## src/rtl/wb_bus_ctrl.sv

```systemverilog
`default_nettype none
// ======================================================================
// wb_bus_ctrl : Wishbone classic decode and sequencing with slave timeout.
// Optional WB_BUS_CTRL_STATS_EN adds err_count/err_addr.    Rev 1.0
// ======================================================================
module wb_bus_ctrl #(
  parameter int NUM_SLV     = 4,
  parameter int SLOT_LSB    = 24,
  parameter int SLOT_BITS   = 3,
  parameter int TIMEOUT_CYC = 255
) (
  input  logic                   clk_clk,
  input  logic                   reset_reset_n,
  input  logic                   m_cyc_i,
  input  logic                   m_stb_i,
  input  logic                   m_we_i,
  input  logic [31:0]            m_adr_i,
  input  logic [31:0]            m_dat_i,
  input  logic [3:0]             m_sel_i,
  output logic [31:0]            m_dat_o,
  output logic                   m_ack_o,
  output logic                   m_err_o,
  output logic                   m_rty_o,
  output logic [NUM_SLV-1:0]     s_cyc_o,
  output logic [NUM_SLV-1:0]     s_stb_o,
  output logic                   s_we_o,
  output logic [31:0]            s_adr_o,
  output logic [31:0]            s_dat_o,
  output logic [3:0]             s_sel_o,
  input  logic [32*NUM_SLV-1:0]  s_dat_i,
  input  logic [NUM_SLV-1:0]     s_ack_i,
  input  logic [NUM_SLV-1:0]     s_err_i,
  input  logic [NUM_SLV-1:0]     s_rty_i
`ifdef WB_BUS_CTRL_STATS_EN
  ,
  output logic [15:0]            err_count,
  output logic [31:0]            err_addr
`endif
);

  localparam logic [15:0] TMO_LAST = 16'(TIMEOUT_CYC - 1);

  typedef enum logic [1:0] {
    IDLE   = 2'd0,
    DECODE = 2'd1,
    ACCESS = 2'd2,
    RESP   = 2'd3
  } state_t;

  state_t                 state;
  logic [SLOT_BITS-1:0]   slot;
  logic [15:0]            cnt;
  logic [31:0]            slot_ext;
  logic [NUM_SLV-1:0]     dec_sel;
  logic                   mapped;
  logic                   hit_ack;
  logic                   hit_err;
  logic                   hit_rty;
  logic [31:0]            rd_data;

  assign slot_ext = 32'(slot);

  // An out-of-range slot decodes to an all-zero select, which marks it unmapped.
  always_comb begin
    dec_sel = '0;
    for (int i = 0; i < NUM_SLV; i++) begin
      dec_sel[i] = (slot_ext == 32'(i));
    end
  end

  assign mapped  = |dec_sel;
  assign hit_ack = |(s_ack_i & s_stb_o);
  assign hit_err = |(s_err_i & s_stb_o);
  assign hit_rty = |(s_rty_i & s_stb_o);

  always_comb begin
    rd_data = '0;
    for (int i = 0; i < NUM_SLV; i++) begin
      if (s_stb_o[i]) begin
        rd_data = s_dat_i[32*i +: 32];
      end
    end
  end

  always_ff @(posedge clk_clk or negedge reset_reset_n) begin
    if (!reset_reset_n) begin
      state   <= IDLE;
      slot    <= '0;
      cnt     <= '0;
      m_dat_o <= '0;
      m_ack_o <= 1'b0;
      m_err_o <= 1'b0;
      m_rty_o <= 1'b0;
      s_cyc_o <= '0;
      s_stb_o <= '0;
      s_we_o  <= 1'b0;
      s_adr_o <= '0;
      s_dat_o <= '0;
      s_sel_o <= '0;
    end else begin
      m_ack_o <= 1'b0;
      m_err_o <= 1'b0;
      m_rty_o <= 1'b0;
      case (state)
        IDLE: begin
          if (m_cyc_i && m_stb_i) begin
            s_we_o  <= m_we_i;
            s_adr_o <= m_adr_i;
            s_dat_o <= m_dat_i;
            s_sel_o <= m_sel_i;
            slot    <= m_adr_i[SLOT_LSB +: SLOT_BITS];
            state   <= DECODE;
          end
        end
        DECODE: begin
          cnt <= '0;
          if (!m_cyc_i) begin
            state <= IDLE;
          end else if (mapped) begin
            s_cyc_o <= dec_sel;
            s_stb_o <= dec_sel;
            state   <= ACCESS;
          end else begin
            m_err_o <= 1'b1;
            m_dat_o <= '0;
            state   <= RESP;
          end
        end
        ACCESS: begin
          cnt <= cnt + 16'd1;
          if (!m_cyc_i) begin
            s_cyc_o <= '0;
            s_stb_o <= '0;
            state   <= IDLE;
          end else if (hit_ack || hit_err || hit_rty) begin
            s_cyc_o <= '0;
            s_stb_o <= '0;
            m_ack_o <= hit_ack;
            m_err_o <= !hit_ack && hit_err;
            m_rty_o <= !hit_ack && !hit_err;
            m_dat_o <= hit_ack ? rd_data : 32'd0;
            state   <= RESP;
          end else if (cnt == TMO_LAST) begin
            s_cyc_o <= '0;
            s_stb_o <= '0;
            m_err_o <= 1'b1;
            m_dat_o <= '0;
            state   <= RESP;
          end
        end
        RESP: begin
          state <= IDLE;
        end
        default: begin
          state <= IDLE;
        end
      endcase
    end
  end

`ifdef WB_BUS_CTRL_STATS_EN
  // s_adr_o still holds the errored address while m_err_o is high in RESP.
  always_ff @(posedge clk_clk or negedge reset_reset_n) begin
    if (!reset_reset_n) begin
      err_count <= '0;
      err_addr  <= '0;
    end else if (m_err_o) begin
      err_addr <= s_adr_o;
      if (err_count != 16'hFFFF) begin
        err_count <= err_count + 16'd1;
      end
    end
  end
`endif

endmodule
`default_nettype wire

```

## config.mk

```make
export PLATFORM = asap7
export DESIGN_NAME = wb_bus_ctrl
export DESIGN_NICKNAME = d
export VERILOG_FILES = /design/src/rtl/wb_bus_ctrl.sv
export SDC_FILE = /design/constraint.sdc
export NUM_CORES = 1
export LEC_CHECK = 0
export BUFFER_PORTS_ARGS = -buffer_cell BUFx2_ASAP7_75t_R
export CAP_MARGIN = 40
export CORE_ASPECT_RATIO = 1.2
export CORE_MARGIN = 2
export CORE_UTILIZATION = 50
export CORNER = BC
export CTS_CLUSTER_DIAMETER = 50
export DETAILED_ROUTE_END_ITERATION = 8
export MAX_ROUTING_LAYER = M5
export PLACE_DENSITY = 0.88
export SYNTH_ARGS = -nofsm -noshare
export SYNTH_HDL_FRONTEND = slang
export SYNTH_SLANG_ARGS = --single-unit
```

## constraint.sdc

```tcl
# times in ps, capacitances in fF
create_clock -name clk_clk -period 300 [get_ports clk_clk]
set_clock_uncertainty 20 [all_clocks]
set_input_delay 90 -clock clk_clk [delete_from_list [all_inputs] [get_ports clk_clk]]
set_output_delay 90 -clock clk_clk [all_outputs]
set_load 5 [all_outputs]
```

==> impl_metrics.tcl, run 1 <==
set metrics [dict create \
    status "completed" \
    worst-path-max-fanout 7 \
    grt_start_max_net_pins 42 \
    final_cells 1248 \
    num_antenna_cells 0 \
    fp.dieW_um 16.7 \
    io_buffer_count 324 \
    grt_pass1_wl_um 4190 \
    cts_root_buf "BUFx4" \
    fin_nets 1337 \
    slew_headroom_pct 59.8 \
    ys_ff_latch 126 \
    use_m2_pct 20.0 \
    tns_ps 0 \
    htree_levels 4 \
    p_int_mw 1.96 \
    use_m4_pct 4.49 \
    dieArea_sq_um 323 \
    place_inst 1217 \
    netlist_area_sq_um 97.4 \
    via_per_inst 6.62 \
    hold_path_class "input port to asynchronous set/reset pin" \
    seqPwrFrac_pct 27.2 \
    drtPass1Iterations 4 \
    synth_comb_area_leader "compound AO/OA/AOI/OAI gates" \
    maxCapViolCount 0 \
    clock_path_buffers 2 \
    rows 56 \
    avgRoutedWirePerCell_um 2.27 \
    ios 325 \
    grt_pass1_vias 7712 \
    cts_resized 0 \
    wirelength_um 2840 \
    ff2ff_setup_slack_ps 42 \
    grt.m3_usage_pct 19.8 \
    yosys.area_share.simple_pct 12.3 \
    netlist_instances 684 \
    tightest_slew_ps 129 \
    multi_input_area_sq_um 39.5 \
    synth_flop_cell "DFFASRHQNx1" \
    ir_drop_uv 5850 \
    cts_tree "built" \
    slew_viol_final 0 \
    grt_remaining_overflow 0 \
    ys_warn_count 1 \
    crit_arrival_ps 167 \
    crit_required_ps 190 \
    ys_types 33 \
    swShare_pct 42.2 \
    synth_compound_area_share_pct 28.0 \
    fill_cells 945 \
    powerDensity_mw_per_mm2 25500 \
    power.leakage_nw 62.3 \
    grt_usage_pct 13.4 \
    final_antenna_net_count 0 \
    cts_buffers 17 \
    place.gp.congestion 0.668 \
    drcViolationCount 0 \
    ff_latch_area_sq_um 47.8 \
    vias 8257 \
    syn_area_per_cell_sq_um 0.142 \
    initial_core_util_pct 50.8 \
    drt-initial-drc-count 319 \
    clock_latency_ps 61 \
    fin_crit_sh_pct 92.4 \
    worstRegToRegCells 7 \
    fmax_mhz 3610 \
    hold_violations 0 \
    finalPower_mw 3.40 \
    core_sq_um 192 \
    total_switching_power_mw 1.44 \
    endpoint_kind "output port" \
    finalCriticalPeriod_ps 277 \
    ctsHoldBuffers 0 \
    drive_gt1_share_pct 38.5 \
    clockPowerShare_pct 20.2 \
    gr-max-usage-layer "M2" \
    synthAdderAreaFrac_pct 0 \
    synth-xor-area-share_pct 0.165 \
    crit_path_start_kind "flip-flop" \
    combPwrFrac_pct 52.6 \
    die_h_um 19.3 \
    ys_seq_area_share_pct 49.0 \
    rsz0062_at_grt "no" \
    dp_hpwl_um 2330 \
    worstReg2RegStart "cnt[14]" \
    cts.sinks 126 \
    clkTransAtPathRegs_ps 11 \
    worstSetupPathType "flip-flop to output port" \
    r2r-end "m_dat_o[24]" \
    postCtsSetupBuffers 0 \
    setup_viol 0 \
    area_growth_pct 36.6 \
    async_flop_share_pct 100 \
]
==> worst max path at each step <==
stage / end / from / slack [ps]
after floorplan: m_dat_o[7] / s_ack_i[3] / 37
after global placement: m_dat_o[28] / s_ack_i[3] / 18
after detailed placement: m_dat_o[28] / s_ack_i[3] / 17
after CTS: s_adr_o[26] / s_adr_o[26] / 19
after global routing: s_adr_o[26] / s_adr_o[26] / 15
final: s_adr_o[26] / s_adr_o[26] / 23
==> per-stage QoR <==
step	util (%)	worst slack [ps]	hold WS, ps	area (sq um)
floorplan	-	37.4	17.2	103
global placement	66.7	18.2	18.6	128
detailed placement	66.7	16.8	18.6	128
CTS	69.4	19.0	18.6	133
global route	69.4	15.1	17.0	133
finish	69.4	22.8	17.1	133
==> cells in the final DEF, fill, tap and decap left out, drive strengths merged, types with 7 or more instances in the layout <==
master / n
AO21: 89
AO221: 32
AND3: 15
OR4: 7
TIEHI: 126
NOR2: 78
INV: 146
AOI21: 33
DFFASRHQN: 126
OA211: 37
BUF: 367
AND4: 7
OAI22: 32
==> registers in the layout, summed over array words and instances, names as in the netlist <==
name / count
s_we_o: 1
m_ack_o: 1
s_stb_o: 4
m_rty_o: 1
s_adr_o: 32
state: 2
m_err_o: 1
s_sel_o: 4
cnt: 16
m_dat_o: 32
s_dat_o: 32
==> cells by family after synthesis <==
family / after synthesis
compound gates: 238
buf+inv: 186
simple gates: 132
flops: 126
xor+xnor: 1
other cells: 1
==> power groups by stage <==
stage / Sequential [mW] / Combinational, mW / Clock (mW)
after floorplan: 0.920 / 1.40 / 0
after global placement: 0.931 / 1.77 / 0
after detailed placement: 0.934 / 1.78 / 0
after CTS: 0.926 / 1.79 / 0.691
after global routing: 0.936 / 1.85 / 0.711
final: 0.926 / 1.79 / 0.685
==> synth_stat cells, drive strengths merged (2+ instances only) <==
cell	n	area (sq um)
AO32	5	0.583
OAI22	32	4.67
OR3	6	0.598
OR4	7	0.729
AND2	4	0.350
DFFASRHQN	126	47.8
NOR2	78	6.82
AND3	15	1.31
AND4	7	0.714
BUF	48	4.14
AOI21	33	3.85
OA21	2	0.204
AO21	89	7.80
AO221	32	4.67
NAND2	6	0.525
AO22	6	0.787
OA211	37	4.32
AND5	2	0.233
INV	138	6.11
OR2	6	0.525
==> worst max-delay path, stage by stage, from the launching register on <==
cell	delay, ps
DFFASRHQNx1	59
INVx1	22
BUFx2	24
==> final cells by class <==
| class | count | share of cell area, % |
|---|---|---|
| sequential | 126 | 35.9 |
| clock buffer | 23 | 3.33 |
| clock inverter | 8 | 0.493 |
| inverter | 138 | 4.59 |
| timing repair buffer | 344 | 19.4 |
| tie | 126 | 4.14 |
| multi-input combinational | 371 | 29.7 |
| tap | 112 | 2.45 |
==> layer usage <==
layer | wire length (um) | up-vias
M7 | 0 | -
M6 | 0 | 0
M5 | 314 | 0
M4 | 368 | 221
M3 | 1260 | 690
M2 | 893 | 4270
M1 | - | 3076
Power figures use the tool's default switching activity.
==> inputs of run 2 (changes only) <==
--- a/config.mk
+++ b/config.mk
@@ -9,12 +9,12 @@
 export CAP_MARGIN = 40
 export CORE_ASPECT_RATIO = 1.2
 export CORE_MARGIN = 2
-export CORE_UTILIZATION = 50
+export CORE_UTILIZATION = 40
 export CORNER = BC
 export CTS_CLUSTER_DIAMETER = 50
 export DETAILED_ROUTE_END_ITERATION = 8
 export MAX_ROUTING_LAYER = M5
-export PLACE_DENSITY = 0.88
+export PLACE_DENSITY = 0.74
 export SYNTH_ARGS = -nofsm -noshare
 export SYNTH_HDL_FRONTEND = slang
 export SYNTH_SLANG_ARGS = --single-unit
==> run 2 against run 1 <==
Non-clock buffer count rose by 1. Combinational power is essentially flat. Sequential share of layout area fell by 0.25 points. Clock power is 3.1% lower. Sequential cell count stayed put. Global-route usage decreased by 1.9 points. Register-to-register slack lost 15 ps. Count of clock-buffer cells in the layout decreased by 6. Highest routed layer unchanged.
==> impl_metrics.tcl, run 2 (synthesis gave the netlist of run 1 again) <==
set metrics [dict create \
    top_regs "m_dat_o x32, s_adr_o x32, s_dat_o x32" \
    cts.sinks 126 \
    fin_util_pct 56.6 \
    rows 62 \
    core_sq_um 237 \
    grt_remaining_overflow 0 \
    worstSetupPathType "flip-flop to output port" \
    dieArea_sq_um 385 \
    area_growth_pct 37.5 \
    dp_hpwl_um 2350 \
    fin_nets 1338 \
    clock_path_buffers 2 \
    finalCriticalPeriod_ps 282 \
    io_buffer_count 324 \
    rsz0062_at_grt "no" \
    slew_viol_final 0 \
    status "completed" \
    tns_ps 0 \
    drcViolationCount 0 \
    cts_tree "built" \
    crit_path_start_kind "flip-flop" \
    grt_pass1_vias 7591 \
    drtPass1Iterations 4 \
    num_antenna_cells 0 \
    crit_path_end "s_adr_o[26]" \
    clock_latency_ps 62 \
    avgRoutedWirePerCell_um 2.29 \
    via_per_inst 6.61 \
    die_h_um 21.1 \
    powerDensity_mw_per_mm2 25200 \
    hold_path_class "input port to asynchronous set/reset pin" \
    fp.dieW_um 18.2 \
    hold_violations 0 \
    crit_required_ps 190 \
    r2r-end "m_dat_o[15]" \
    ios 325 \
    layout_commonest_cell "BUFx2" \
    worstReg2RegStart "s_stb_o[3]" \
    fmax_mhz 3550 \
    drive_gt1_share_pct 38.6 \
    setup_viol 0 \
    grt_usage_pct 11.5 \
    worstRegToRegCells 7 \
    ir_drop_uv 9560 \
    slew_headroom_pct 53.0 \
    tightest_slew_ps 150 \
    clkTransAtPathRegs_ps 13 \
    ff2ff_setup_slack_ps 27 \
    mostFrequentLayoutCells "BUFx2, INVx1, DFFASRHQNx1, TIEHIx1, AO21x1" \
    fin_crit_sh_pct 94.0 \
    drt-initial-drc-count 224 \
    cts_buffers 17 \
    htree_levels 4 \
    worst-path-max-fanout 7 \
    final_antenna_net_count 0 \
    initial_core_util_pct 41.1 \
    cts_root_buf "BUFx4" \
    place.gp.congestion 0.629 \
    fill_cells 1282 \
    crit_arrival_ps 172 \
    grt_start_max_net_pins 80 \
    worstSetupStartpoint "s_adr_o[26]" \
    vias 8336 \
    maxCapViolCount 0 \
    grt_pass1_wl_um 4330 \
    endpoint_kind "output port" \
    wirelength_um 2890 \
    power.leakage_nw 62.3 \
]
[run 2: cell types whose count changed in the layout (fill, tap and decap cells not counted), sizes merged]
cell and delta:
BUF -5, CKINVDC +3, INV +4
[run 2: what timing repair did]
action,4_1_cts,5_1_grt
pin swaps,0,0
hold buffers,0,0
setup buffers,1,1
setup endpoints to repair,2,2
gates resized for setup,2,0
[run 2: power breakdown]
part,switching (mW),internal (mW)
Combinational,1.02,0.777
Sequential,0.150,0.771
Clock,0.311,0.352
Total,1.48,1.90
[run 2: how the worst min path moves through the flow]
| stage | start | endpoint | cells after the start | slack (ps) |
|---|---|---|---|---|
| floorplan | m_dat_o[10] | m_dat_o[10] | 1 | 17 |
| global placement | m_dat_o[8] | m_dat_o[8] | 1 | 19 |
| detailed placement | m_dat_o[23] | m_dat_o[23] | 1 | 19 |
| CTS | m_adr_i[19] | s_adr_o[19] | 2 | 18 |
| global route | m_adr_i[22] | s_adr_o[22] | 2 | 16 |
| finish | reset_reset_n | s_dat_o[11] | 2 | 17 |
[run 2: layout make-up]
cell class	instances	area (sq um)	share of cell area [%]
timing repair buffer	345	26.0	19.4
clock buffer	17	3.37	2.51
tap	124	3.62	2.70
sequential	126	47.8	35.6
multi-input combinational	371	39.5	29.5
tie	126	5.51	4.11
clock inverter	15	2.16	1.61
inverter	138	6.12	4.57
[run 2: worst max-delay path: stages (launching register included)]
cell and delay [ps]:
DFFASRHQNx1 60, INVx1 23, BUFx2 25
[run 2: routing by layer]
layer / global-route usage (%) / up-vias / routed length [um]
M7: - / - / 0
M5: 6.19 / 0 / 328
M2: 17.9 / 4374 / 960
M4: 4.59 / 228 / 381
M3: 15.3 / 655 / 1220
M1: - / 3079 / -
M6: - / 0 / 0
[run 2: metrics by stage]
step / instance area, sq um / setup WS [ps] / hold slack, ps / power, mW / cells
final: 134 / 17.9 / 16.8 / 3.38 / 1262
after global routing: 134 / 8.11 / 15.6 / 3.49 / 1262
after CTS: 134 / 4.20 / 17.5 / 3.39 / 1261
after detailed placement: 128 / 17.7 / 18.7 / 2.72 / 1228
after global placement: 128 / 20.0 / 18.5 / 2.71 / 1228
after floorplan: 103 / 37.4 / 17.2 / 2.32 / 809
==> inputs of run 3 (changes only) <==
--- a/config.mk
+++ b/config.mk
@@ -7,14 +7,16 @@
 export LEC_CHECK = 0
 export BUFFER_PORTS_ARGS = -buffer_cell BUFx2_ASAP7_75t_R
 export CAP_MARGIN = 40
+export CELL_PAD_IN_SITES_DETAIL_PLACEMENT = 0
+export CELL_PAD_IN_SITES_GLOBAL_PLACEMENT = 2
 export CORE_ASPECT_RATIO = 1.2
 export CORE_MARGIN = 2
-export CORE_UTILIZATION = 40
+export CORE_UTILIZATION = 31
 export CORNER = BC
 export CTS_CLUSTER_DIAMETER = 50
 export DETAILED_ROUTE_END_ITERATION = 8
 export MAX_ROUTING_LAYER = M5
-export PLACE_DENSITY = 0.74
+export PLACE_DENSITY = 0.88
 export SYNTH_ARGS = -nofsm -noshare
 export SYNTH_HDL_FRONTEND = slang
 export SYNTH_SLANG_ARGS = --single-unit
==> run 3 against run 2 <==
Via count down 1.3%. Sequential power about the same. Count of clock-buffer cells in the layout rose by 2. Combinational power barely moved. Hold slack lost 4.8 ps. Die area rose by 23%. Sequential cell count unchanged. Total power is 0.65% higher. Register-to-register slack got worse by 8 ps. Clock power grew 1%. Worst setup slack worse by 9.0 ps. Global-route usage is 1.6 points lower. Largest power group unchanged. Highest routed layer unchanged.
==> impl_metrics.tcl, run 3 (synthesis gave the netlist of run 1 again) <==
set metrics [dict create \
    status "completed" \
    grt_pass1_vias 7513 \
    initial_core_util_pct 31.6 \
    hold_violations 0 \
    avgRoutedWirePerCell_um 2.40 \
    top_regs "m_dat_o x32, s_adr_o x32, s_dat_o x32" \
    worstSetupPathType "flip-flop to output port" \
    drtPass1Iterations 4 \
    power.leakage_nw 62.8 \
    rows 71 \
    grt_start_max_net_pins 49 \
    via_per_inst 6.39 \
    crit_arrival_ps 181 \
    drt-initial-drc-count 262 \
    fp.dieW_um 20.2 \
    final_antenna_net_count 0 \
    ir_drop_uv 9550 \
    ff2ff_setup_slack_ps 19 \
    dp_hpwl_um 2530 \
    vias 8229 \
    clock_path_buffers 2 \
    maxCapViolCount 0 \
    slew_headroom_pct 51.4 \
    crit_path_start_kind "flip-flop" \
    hold_path_class "input port to asynchronous set/reset pin" \
    cts_buffers 17 \
    worst-path-max-fanout 15 \
    layout_commonest_cell "BUFx2" \
    dieArea_sq_um 473 \
    grt_pass1_wl_um 4500 \
    drive_gt1_share_pct 38.9 \
    die_h_um 23.4 \
    wirelength_um 3090 \
    grt_remaining_overflow 0 \
    ios 325 \
    cts.sinks 126 \
    place.gp.congestion 0.606 \
    tns_ps 0 \
    grt_usage_pct 9.91 \
    crit_required_ps 190 \
    fmax_mhz 3440 \
    holdWs_ps 12.0 \
    tightest_slew_ps 155 \
    clock_latency_ps 64 \
    io_buffer_count 324 \
    num_antenna_cells 0 \
    core_sq_um 308 \
    htree_levels 4 \
    endpoint_kind "output port" \
    clkTransAtPathRegs_ps 13 \
    mostFrequentLayoutCells "BUFx2, INVx1, DFFASRHQNx1, TIEHIx1, AO21x1" \
    cts_tree "built" \
    slew_viol_final 0 \
    fin_nets 1345 \
    setup_viol 0 \
    cts_root_buf "BUFx4" \
    drcViolationCount 0 \
    fin_crit_sh_pct 97.0 \
    finalCriticalPeriod_ps 291 \
    powerDensity_mw_per_mm2 25200 \
    area_growth_pct 38.3 \
    rsz0062_at_grt "no" \
]
run 3: changes by cell type in the layout (fill, tap and decap cells not counted):
| cell | delta |
|---|---|
| CKINVDCx6p67 | -2 |
| INVx1 | +1 |
| INVx3 | -2 |
| BUFx2 | +1 |
| BUFx12 | +1 |
| INVx4 | +4 |
| BUFx3 | +6 |
| INVx5 | -2 |
run 3: worst paths after layout:
kind	from	to	cells past startpoint
max reg2reg	s_stb_o[2]	m_dat_o[16]	7
min in group clk_clk	m_dat_o[18]	m_dat_o[18]	1
max in group asynchronous	reset_reset_n	s_adr_o[1]	2
min	reset_reset_n	s_dat_o[14]	1
max	s_stb_o[3]	s_stb_o[3]	3
min reg2reg	m_dat_o[18]	m_dat_o[18]	1
run 3: cell type report:
cell class / count / area (sq um)
Tie cell: 126 / 5.51
Timing Repair Buffer: 351 / 26.5
Sequential cell: 126 / 47.8
Clock inverter: 13 / 1.46
Timing Repair inverter: 1 / 0.0437
Fill cell: 1658 / 174
Clock buffer: 19 / 3.67
Tap cell: 142 / 4.14
Inverter: 138 / 6.12
Multi-Input combinational cell: 371 / 39.5
run 3: power by group:
part	internal [mW]	total, mW	switching (mW)
logic	0.783	1.81	1.02
clock network	0.371	0.672	0.301
registers	0.771	0.921	0.151
total	1.92	3.40	1.48
run 3: what timing repair did:
| action | CTS | global route |
|---|---|---|
| hold buffers | 0 | 0 |
| endpoints found under the setup margin | 2 | 5 |
| endpoints found under the hold margin | 0 | 0 |
| gates cloned | 1 | 0 |
| setup buffers | 0 | 2 |
| resized for setup | 1 | 1 |
run 3: worst max-delay path, cell delays in order, from the launching register on:
cell         delay, ps
DFFASRHQNx1         48
INVx3               14
BUFx4f              26
BUFx2               25
run 3: per-layer routing:
layer / wire length, um / part of all wire (%) / track usage [%] / vias to the layer above
M7: 0 / 0 / - / -
M6: 0 / 0 / - / 0
M5: 341 / 11 / 5.15 / 0
M4: 372 / 12 / 4.21 / 223
M3: 1300 / 42 / 13.4 / 557
M2: 1070 / 35 / 15.2 / 4356
M1: - / - / - / 3093
run 3: through the flow:
stage	utilization, %	cells	area (sq um)	setup WS [ps]	power (mW)
after floorplan	-	809	103	37.4	2.32
after global placement	41.9	1253	129	19.2	2.75
after detailed placement	41.9	1253	129	18.2	2.74
after CTS	43.6	1286	135	0.671	3.42
after global routing	43.7	1287	135	2.61	3.53
final	43.7	1287	135	8.97	3.40
